File: src/rtl/otp_pkg.sv
// Shared bias-bus encodings and state type for the OTP controller and the
// OTP array responder model.
package otp_pkg;

  localparam logic [1:0] MODE_IDLE  = 2'd0;
  localparam logic [1:0] MODE_READ  = 2'd1;
  localparam logic [1:0] MODE_WRITE = 2'd2;

  localparam logic BL_V_GND = 1'b0;
  localparam logic BL_V_MID = 1'b1;

  localparam logic [1:0] PL_V_GND  = 2'b00;
  localparam logic [1:0] PL_V_MID  = 2'b01;
  localparam logic [1:0] PL_V_READ = 2'b10;
  localparam logic [1:0] PL_V_HIGH = 2'b11;

  localparam logic WLN_V_MID = 1'b0;
  localparam logic WLN_V_GND = 1'b1;

  localparam logic WLP_V_HIGH = 1'b0;
  localparam logic WLP_V_MID  = 1'b1;

  localparam logic PRG_READ  = 1'b0;
  localparam logic PRG_WRITE = 1'b1;

  localparam logic READ_ZERO = 1'b0;
  localparam logic READ_ONE  = 1'b1;

  localparam logic WRITING_PENDING = 1'b0;
  localparam logic WRITING_DONE    = 1'b1;

  typedef enum logic [2:0] {
    ST_IDLE    = 3'd0,
    ST_PROG    = 3'd1,
    ST_PROG_OK = 3'd2,
    ST_READ    = 3'd3,
    ST_FAULT   = 3'd4
  } otp_array_state_t;

  // Index width that never collapses to zero bits for single-entry ranges.
  function automatic int idx_width(input int n);
    return (n > 1) ? $clog2(n) : 1;
  endfunction

endpackage

File: src/rtl/otp_bias_decoder.sv
// Combinational decode of the bias bus into per-cell write/read selects,
// a saturated select count and the coordinates of the (single) selected cell.
module otp_bias_decoder
  import otp_pkg::*;
#(
  parameter int A = 2,
  parameter int B = 2,
  localparam int RW = idx_width(A),
  localparam int CW = idx_width(B)
) (
  input  logic              PRG,
  input  logic [2*B-1:0]    PL,
  input  logic [B-1:0]      BL,
  input  logic [A-1:0]      WLN,
  input  logic [A-1:0]      WLP,
  output logic [A*B-1:0]    write_sel,
  output logic [A*B-1:0]    read_sel,
  output logic [1:0]        nsel,
  output logic [RW-1:0]     sel_row,
  output logic [CW-1:0]     sel_col
);

  logic hit_s;

  // Per-cell select match, count of matching cells and last-match coordinates
  always_comb begin
    write_sel = '0;
    read_sel  = '0;
    nsel      = 2'd0;
    sel_row   = '0;
    sel_col   = '0;
    hit_s     = 1'b0;
    for (int i = 0; i < A; i++) begin
      for (int j = 0; j < B; j++) begin
        write_sel[i*B+j] = (PRG == PRG_WRITE) && (WLP[i] == WLP_V_HIGH) &&
                           (WLN[i] == WLN_V_MID) && (BL[j] == BL_V_GND) &&
                           (PL[2*j +: 2] == PL_V_HIGH);
        read_sel[i*B+j]  = (PRG == PRG_READ) && (WLP[i] == WLP_V_MID) &&
                           (WLN[i] == WLN_V_MID) && (BL[j] == BL_V_MID) &&
                           (PL[2*j +: 2] == PL_V_READ);
        hit_s   = write_sel[i*B+j] || read_sel[i*B+j];
        nsel    = (hit_s && (nsel != 2'd2)) ? (nsel + 2'd1) : nsel;
        sel_row = hit_s ? RW'(i) : sel_row;
        sel_col = hit_s ? CW'(j) : sel_col;
      end
    end
  end

endmodule

File: config.mk
export PLATFORM = asap7
export DESIGN_NAME = otp_bias_decoder
export DESIGN_NICKNAME = d
export VERILOG_FILES = /design/src/rtl/otp_pkg.sv /design/src/rtl/otp_bias_decoder.sv
export SDC_FILE = /design/constraint.sdc
export NUM_CORES = 1
export LEC_CHECK = 0
export ABC_AREA = 1
export BUFFER_PORTS_ARGS = -buffer_cell BUFx2_ASAP7_75t_R
export CELL_PAD_IN_SITES_DETAIL_PLACEMENT = 0
export CELL_PAD_IN_SITES_GLOBAL_PLACEMENT = 1
export CORE_AREA = 2 2 6.1 6.3
export CORNER = BC
export DETAILED_ROUTE_END_ITERATION = 12
export DIE_AREA = 0 0 8.1 8.3
export GPL_TIMING_DRIVEN = 0
export PLACE_DENSITY_LB_ADDON = 0.08
export SYNTH_ARGS = -nofsm -noshare
export SYNTH_HDL_FRONTEND = slang
export SYNTH_SLANG_ARGS = --single-unit
File: constraint.sdc
# times in ps, capacitances in fF
create_clock -name vclk -period 140
set_clock_uncertainty 20 [all_clocks]
set_input_delay 7 -clock vclk [all_inputs]
set_output_delay 7 -clock vclk [all_outputs]
set_load 1 [all_outputs]
Word-level counts from Yosys, hierarchy flattened
Index checks and enable logic that the tools add are counted.
{"block": "word_totals", "register_bits": 0, "inputBits": 11, "out_inout_bits": 12, "elab_cells": 57}
{"block": "op_classes", "n_addsub": 3, "n_eq_ne": 7, "n_mux": 9, "bitwise_logic": 7, "reduce_logical": 31}
{"operator": "$logic_and 1x1->1", "count": 27}
{"operator": "$eq 2x2->1 const B", "count": 4}
{"operator": "$not 1->1", "count": 7}
{"operator": "$mux 1", "count": 6}
{"operator": "$mux 2", "count": 3}
{"operator": "$add 2x1->2 const B", "count": 2}
{"operator": "$logic_or 1x1->1", "count": 4}
{"operator": "$ne 2x2->1 const B", "count": 2}
{"operator": "$add 1x1->2 const B", "count": 1}
{"operator": "$ne 1x2->1 const B", "count": 1}

Depth between registers and ports, before layout
Gate-level depths: netlist (run 1).
{"block": "depth", "word_depth": 16, "ltp_mapped": 8}

Least setup slack after synthesis (run 1)
Ideal clock, no wire load.
{"block": "synth_timing", "path_kind": "input port to output port", "startpoint": "input port PL[1]", "endpoint": "output port nsel[1]", "arrival_ps": 100.1, "t_required_ps": 113.0, "slack_ps": 12.9, "stages": 7, "path_cell_list": "NAND2x1 > NOR2x2 > NAND2x1 > NAND2x2 > NOR2x2 > NOR2x1 > AO21x2"}
{"block": "synth_via", "elab_chain_cells": 13, "elab_cells_between_ends": 21, "classes_between": "3 x add/sub; 5 x eq/ne; 4 x mux; 9 x reduce/logical"}
{"element": "from (decl)", "line": "otp_bias_decoder.sv:12", "source": "input logic [2*B-1:0] PL,"}
{"element": "parallel branches: the longest is 9 deep, another holds $add 2x1->2"}
{"element": "$mux 2 *", "line": "otp_bias_decoder.sv:42", "source": "nsel = (hit_s && (nsel != 2'd2)) ? (nsel + 2'd1) : nsel;"}
{"element": "parallel branches: the longest is 2 deep, another holds $add 2x1->2"}
{"element": "$mux 2 *", "line": "otp_bias_decoder.sv:42"}
{"element": "to (decl)", "line": "otp_bias_decoder.sv:18", "source": "output logic [1:0] nsel,"}
Mark *: on every way between the ends.

Worst setup path in the final report (run 1)
Same ends and word-level chain as after synthesis.

==> out/metrics.cfg, run 1 <==
[worst_setup_path]
path_cells=BUFx12f > NAND2x2 > NOR2x2 > NAND2x2 > OAI21x1 > AOI21x1 > NOR2x1 > AO21x2 > BUFx3
crit_required_ps=113
crit_path_end_kind=output pin
start_kind=input pin
timing_worst_setup_path_type=input pin to output pin
max_stage_delay_ps=18
cp.arrival_ps=125
critPathSlowestCell=AO21x2
cp_max_fo=2
path_common_cell=NAND2x2
setup.worst_path.start=PL[1]

[layout]
final_nets=88
diodes=0
drive_gt1_frac=0.800
mostFrequentLayoutCells=NAND2x2 (12), BUFx3 (10), BUFx2 (8)
layout.area.seq_um2=0
syn_to_final_growth_pct=114
seq_cells=0
nClkBuffers=0
final_util=0.608
design_area_um2=9.84
layout_commonest_cell=NAND2x2

[synth]
syn_area_um2=4.61
yosysTopAreaCell=NAND2x1
ys_types=15
syn-num-nets=57
netlist.area_leader.share=0.171
syn-mean-instance-area_um2=0.100
synthCells=46
ys_warn_count=1
ys_seq_area_frac=0
synth.area.top_cells=NAND2x1 (17%), NAND2x2 (13%), NOR2x2 (13%)

[job]
maxCapViolCount=0

[sta]
finalHoldWorstSlack_ps=37.3
rsz0062_at_grt=true
hold_viol_final=0
drv_slew=0
setup_viol=3
fin_ws_ps=-11.8
worst_slew_pin_slew_ps=29.6
period_needed_ps=152
min_period_over_period=1.08
slew_headroom=0.908
max_freq_mhz=6590

[die]
die_w_um=8.10
initial_core_util=0.285
die_area_um2=67.2
ios=23
die_height_um=8.30
rows=15
core_um2=16.2

[detailed_routing]
drtPass1Iterations=1
routedWlPerCell_um=1.12
drt_wl_total_um=118
drc=0
first_iter_violations=0
wl_m4_um=12
avgViaCountPerCell=4.20
ant_nets=0
wl_m3_um=58
routedLengthm2_um=36
num_vias=441

[pwr]
p_per_area_nw_per_um2=5920
power_mw=0.0582
p_leak_nw=7.57
ir_worst_vdd_uv=941

[global_routing]
overflow=0
grt_max_degree=5
grt_use_total=0.0232
grt_pass1_wl_um=218
grt_pass1_vias=493

[status]
outcome=finished with violations
violations=negative setup slack

[hold_path]
hold_start=BL[1]
hold_class=input pin to output pin

[cts]
hold_buffers=0

[placed_design]
hpwl_um=111
place_congestion=0.492
io_buffers=23
dpl-instance-area_um2=7.16

[critical path, delay by kind of cell]
kind | cells | cell delay (ps)
buf+inv | 2 | 23
simple gates | 4 | 42
compound gates | 3 | 51
[per-stage QoR]
| stage | setup slack [ps] | cells | TNS [ps] |
|---|---|---|---|
| global placement | -21.5 | 99 | -50.4 |
| finish | -11.8 | 105 | -26.6 |
| detailed placement | -21.3 | 99 | -50.1 |
| CTS | -11.3 | 105 | -28.9 |
| floorplan | 12.9 | 46 | 0 |
| global route | -16.5 | 105 | -43.7 |
[power breakdown]
group	internal, mW	leakage, nW	switching [mW]
logic	0.0303	7.57	0.0279
clock network	0	0	0
registers	0	0	0
[synthesized netlist by cell type]
cell type and instances:
OR3x2 1, NAND2x2 4, AO21x2 1, AOI21x1 3, AO21x1 1, NOR2x1 5
NAND2x1 9, INVx1 8, OAI21x1 2, NOR3x1 2, NOR2x2 4, AND2x2 1
INVx2 2, NOR3x2 1, INVx4 2
[area by class of cell]
cell class | count | area (um^2)
well taps | 30 | 0.875
inverters | 12 | 0.714
fillers | 107 | 6.34
multi-input cells | 34 | 4.93
repair buffers | 29 | 3.32
[metal layers]
layer  vias to the layer above  part of all wire  global-route usage
M4                          12              0.10              0.0126
M1                         193                 -                   -
M7                           -                 0                   0
M3                          23              0.49              0.0525
M5                           0             0.085             0.00809
M2                         213              0.31              0.0387
M6                           0                 0                   0
[cell families after synthesis]
kind of cell | after synthesis | synth area share
AND/OR/NAND/NOR | 27 | 0.693
buffers and inverters | 12 | 0.139
AO/OA/AOI/OAI | 7 | 0.168
[repair_timing]
item,CTS,global route
pin swaps,19,9
cloned,0,0
setup buffers,6,0
resized for setup,49,4
setup endpoints to repair,3,4
endpoints found under the hold margin,0,0
[worst paths after layout]
check | slack (ps) | cells past startpoint | end
setup / recovery | -12 | 9 | nsel[1]
hold / removal | 37 | 5 | write_sel[1]
Power figures use the tool's default switching activity.
==> inputs of run 2 (changes only) <==
PLACE_DENSITY_LB_ADDON = 0.1   (was 0.08)
REMOVE_ABC_BUFFERS = 1   (was default)
==> out/metrics.cfg, run 2 (synthesis gave the netlist of run 1 again) <==
[layout]
diodes=0  ; unchanged
drive_gt1_frac=0.816  ; +0.0158
syn_to_final_growth_pct=118
nClkBuffers=0  ; unchanged
seq_cells=0  ; unchanged
fill_cells=105  ; -1.9%
layout_commonest_cell=BUFx3
multi_input_area_um2=4.87  ; -1.2%
mostFrequentLayoutCells=BUFx3 (13), NAND2x2 (12), BUFx2 (8)
layout.area.seq_um2=0  ; unchanged
design_area_um2=10.0  ; +1.9%
final_nets=89  ; +1.1%
final_util=0.620  ; +0.0117

[hold_path]
hold_class=input pin to output pin

[pwr]
p_leak_nw=7.74  ; +2.3%
ir_worst_vdd_uv=1020  ; +8.0%
p_per_area_nw_per_um2=5970  ; +0.98%
power_mw=0.0599  ; +2.9%

[detailed_routing]
routedWlPerCell_um=1.19  ; +5.8%
avgViaCountPerCell=4.14  ; -1.4%
num_vias=439  ; -0.45%
drt_wl_total_um=126  ; +6.8%
drc=0  ; unchanged
wl_m4_um=18  ; +50%
first_iter_violations=0  ; unchanged
ant_nets=0  ; unchanged
wl_m3_um=57  ; -1.7%
drtPass1Iterations=1  ; unchanged
routedLengthm2_um=44  ; +22%

[placed_design]
dpl_worst_slack_ps=-21.4  ; -0.0590 ps
hpwl_um=112  ; +1.1%
io_buffers=23  ; unchanged
place_congestion=0.499  ; +1.4%
dpl-instance-area_um2=7.16  ; unchanged

[sta]
hold_viol_final=0  ; unchanged
slew_headroom=0.907  ; about the same
max_freq_mhz=6650  ; +0.93%
min_period_over_period=1.07  ; -0.0100
worst_slew_pin_slew_ps=29.7  ; +0.0816 ps
rsz0062_at_grt=true
period_needed_ps=150  ; -1.40 ps
drv_slew=0  ; unchanged
setup_viol=4  ; +1
fin_ws_ps=-10.4  ; +1.40 ps
finalHoldWorstSlack_ps=36.3  ; -0.997 ps

[status]
outcome=finished with violations
violations=negative setup slack

[die]
die_area_um2=67.2  ; unchanged
die_w_um=8.10  ; unchanged
initial_core_util=0.285  ; unchanged
core_um2=16.2  ; unchanged
die_height_um=8.30  ; unchanged
ios=23  ; unchanged
rows=15  ; unchanged

[global_routing]
overflow=0  ; unchanged
grt_pass1_wl_um=217  ; -0.46%
grt_use_total=0.0237  ; +0.000522
grt_max_degree=5  ; unchanged
grt_pass1_vias=459  ; -6.9%

[worst_setup_path]
cp_max_fo=2  ; unchanged
cp.arrival_ps=123  ; about the same
crit_path_end_kind=output pin
start_kind=input pin
crit_required_ps=113  ; about the same
timing_worst_setup_path_type=input pin to output pin

[job]
maxCapViolCount=0  ; unchanged

run 2: path summary, 6_finish.rpt:
| check | startpoint | endpoint | slack (ps) | cells past startpoint |
|---|---|---|---|---|
| setup / recovery | PL[0] | nsel[1] | -10 | 9 |
| hold / removal | BL[1] | write_sel[1] | 36 | 5 |
run 2: metal layers:
| layer | part of all wire | global-route usage |
|---|---|---|
| M7 | 0 | 0 |
| M6 | 0 | 0 |
| M5 | 0.040 | 0.00436 |
| M4 | 0.14 | 0.0186 |
| M3 | 0.45 | 0.0469 |
| M2 | 0.35 | 0.0454 |
run 2: timing repair:
| action | in CTS | in global routing |
|---|---|---|
| endpoints found under the hold margin | 0 | 0 |
| gates resized for setup | 54 | 1 |
| hold buffers | 0 | 0 |
| pin swaps | 21 | 11 |
| setup buffers | 5 | 2 |
| gates cloned | 0 | 0 |
| setup endpoints to repair | 3 | 4 |
run 2: area by class of cell:
type | instances | area share
Inverter | 12 | 0.0727
Timing Repair Buffer | 30 | 0.355
Tap cell | 30 | 0.0872
Multi-Input combinational cell | 34 | 0.485
run 2: worst max-delay path, stage by stage:
cell     delay, ps
BUFx12f         10
NAND2x2          9
NOR2x2          11
NAND2x2         12
OAI21x1         15
AOI21x1         17
NOR2x1           9
AO21x2          18
BUFx3           12
run 2: power by group:
part | internal [mW] | switching (mW)
clock | 0 | 0
combinational | 0.0323 | 0.0277
sequential | 0 | 0
run 2: stage by stage:
step | cells | TNS, ps
6_report | 106 | -25.3
4_1_cts | 104 | -31.2
2_1_floorplan | 46 | 0
5_1_grt | 106 | -44.7
3_3_place_gp | 99 | -49.9
3_5_place_dp | 99 | -49.3
==> inputs of run 3 (changes only) <==
==> constraint.sdc (replaced) <==
# times in ps, capacitances in fF
create_clock -name vclk -period 140
set_clock_uncertainty 20 [all_clocks]
set_input_delay 0 -clock vclk [all_inputs]
set_output_delay 0 -clock vclk [all_outputs]
set_load 1 [all_outputs]
==> out/metrics.cfg, run 3 (synthesis gave the netlist of run 1 again) <==
[status]
outcome=finished, final reports clean

[worst_setup_path]
endpoint=nsel[1]
timing_worst_setup_path_type=input pin to output pin
cp.arrival_ps=118  ; -5 ps
start_kind=input pin
cp_top_family=simple AND/OR/NAND/NOR gates
crit_required_ps=120  ; +7 ps
crit_path_end_kind=output pin
cp_max_fo=4  ; +2
path_cells=BUFx6f > NAND2x2 > NOR2x1 > NAND2x1 > NAND2x2 > NOR2x2 > NOR2x1 > AO21x2 > BUFx3
path_depth=9  ; unchanged
crit_buf_inv=2  ; unchanged
setup.worst_path.start=PL[3]
max_stage_delay_ps=18  ; about the same
critPathSlowestCell=AO21x2

[sta]
rsz0062_at_grt=true
min_period_over_period=0.985  ; -0.0891
max_freq_mhz=7250  ; +9.0%
setup_viol=0  ; -4
worst_slew_pin_slew_ps=29.4  ; -0.278 ps
slew_headroom=0.908  ; about the same
setup_tns_ps=0  ; +25.3 ps
hold_viol_final=0  ; unchanged
fin_ws_ps=2.11  ; +12.5 ps
period_needed_ps=138  ; -12.5 ps
drv_slew=0  ; unchanged

[placed_design]
dpl-instance-area_um2=7.16  ; unchanged
place_congestion=0.499  ; unchanged
dpl_worst_slack_ps=-7.39  ; +14.0 ps
io_buffers=23  ; unchanged
hpwl_um=112  ; unchanged
place_inst=99  ; unchanged

[layout]
final_nets=88  ; -1.1%
seq_cells=0  ; unchanged
layout.area.seq_um2=0  ; unchanged
finalNonFillerCells=105  ; -0.94%
nClkBuffers=0  ; unchanged
diodes=0  ; unchanged
fill_cells=105  ; unchanged
design_area_um2=9.35  ; -6.8%
drive_gt1_frac=0.747  ; -0.0691
syn_to_final_growth_pct=103
final_util=0.577  ; -0.0423
mostFrequentLayoutCells=NAND2x2 (10), BUFx3 (10), BUFx2 (10)

[detailed_routing]
drtPass1Iterations=1  ; unchanged
num_vias=439  ; unchanged
avgViaCountPerCell=4.18  ; +0.95%
first_iter_violations=0  ; unchanged
drc=0  ; unchanged
drt_wl_total_um=124  ; -1.6%
routedWlPerCell_um=1.18  ; -0.65%
ant_nets=0  ; unchanged

[die]
die_height_um=8.30  ; unchanged
rows=15  ; unchanged
initial_core_util=0.285  ; unchanged
ios=23  ; unchanged
die_w_um=8.10  ; unchanged
die_area_um2=67.2  ; unchanged
core_um2=16.2  ; unchanged

[global_routing]
grt_use_total=0.0225  ; -0.00115
grt_pass1_vias=424  ; -7.6%
grt_max_degree=5  ; unchanged
overflow=0  ; unchanged
grt_pass1_wl_um=206  ; -5.1%

[pwr]
p_leak_nw=7.02  ; -9.3%
power_frac_clock=0  ; unchanged
p_switching_mw=0.0263  ; -5.0%
swShare=0.488  ; +0.0266
ir_worst_vdd_uv=868  ; -15%
comb_power_share=1.000  ; about the same
p_per_area_nw_per_um2=5760  ; -3.6%
seq_power_share=0  ; unchanged
p_int_mw=0.0275  ; -15%

[hold_path]
hold_class=input pin to output pin
min_path_cells=5  ; unchanged

[job]
maxCapViolCount=0  ; unchanged

## run 3: cell types whose count changed in the layout (fill, tap and decap cells not counted), moves of 2 or more
cell	change
BUFx3	-3
NOR2x2	-2
NOR2x1	+2
NAND2x1	+2
NAND2x2	-2
BUFx2	+2
BUFx12f	-3
BUFx6f	+3
## run 3: through the flow
stage | total power, mW | hold WS, ps
after floorplan | 0.0186 | -0.480
after global placement | 0.0343 | 27.6
after detailed placement | 0.0343 | 27.6
after CTS | 0.0455 | 25.0
after global routing | 0.0559 | 25.1
final | 0.0538 | 23.3
## run 3: worst min path at each step
stage          slack (ps)      endpoint  start
6_report               23   read_sel[2]  PL[0]
5_1_grt                25   read_sel[2]  PL[0]
4_1_cts                25  write_sel[1]  BL[1]
3_5_place_dp           28  write_sel[2]  BL[0]
3_3_place_gp           28  write_sel[2]  BL[0]
2_1_floorplan        -0.5  write_sel[2]  BL[0]
## run 3: worst min-delay path, delay by kind of cell
kind	cells	cell delay [ps]
buf+inv	3	29
simple gates	2	14
## run 3: power groups by stage
stage / clock, mW / combinational (mW) / sequential [mW]
finish: 0 / 0.0538 / 0
global route: 0 / 0.0559 / 0
CTS: 0 / 0.0455 / 0
detailed placement: 0 / 0.0343 / 0
global placement: 0 / 0.0343 / 0
floorplan: 0 / 0.0186 / 0
## run 3: final cells by class
| cell class | instances | area [um^2] | area share |
|---|---|---|---|
| multi-input combinational | 34 | 4.64 | 0.496 |
| timing repair buffer | 29 | 3.09 | 0.331 |
| tap | 30 | 0.875 | 0.0936 |
| inverter | 12 | 0.744 | 0.0796 |
## run 3: per-layer routing
layer	up-vias	wire [um]	global-route usage
M4	7	18	0.0192
M6	0	0	0
M2	208	44	0.0439
M7	-	0	0
M1	193	-	-
M5	0	5	0.00436
M3	31	55	0.0427
## run 3: timing repair
action,CTS,global route
resized for setup,31,13
setup buffers,4,2
hold buffers,0,0
pin swaps,18,16
setup endpoints to repair,2,2
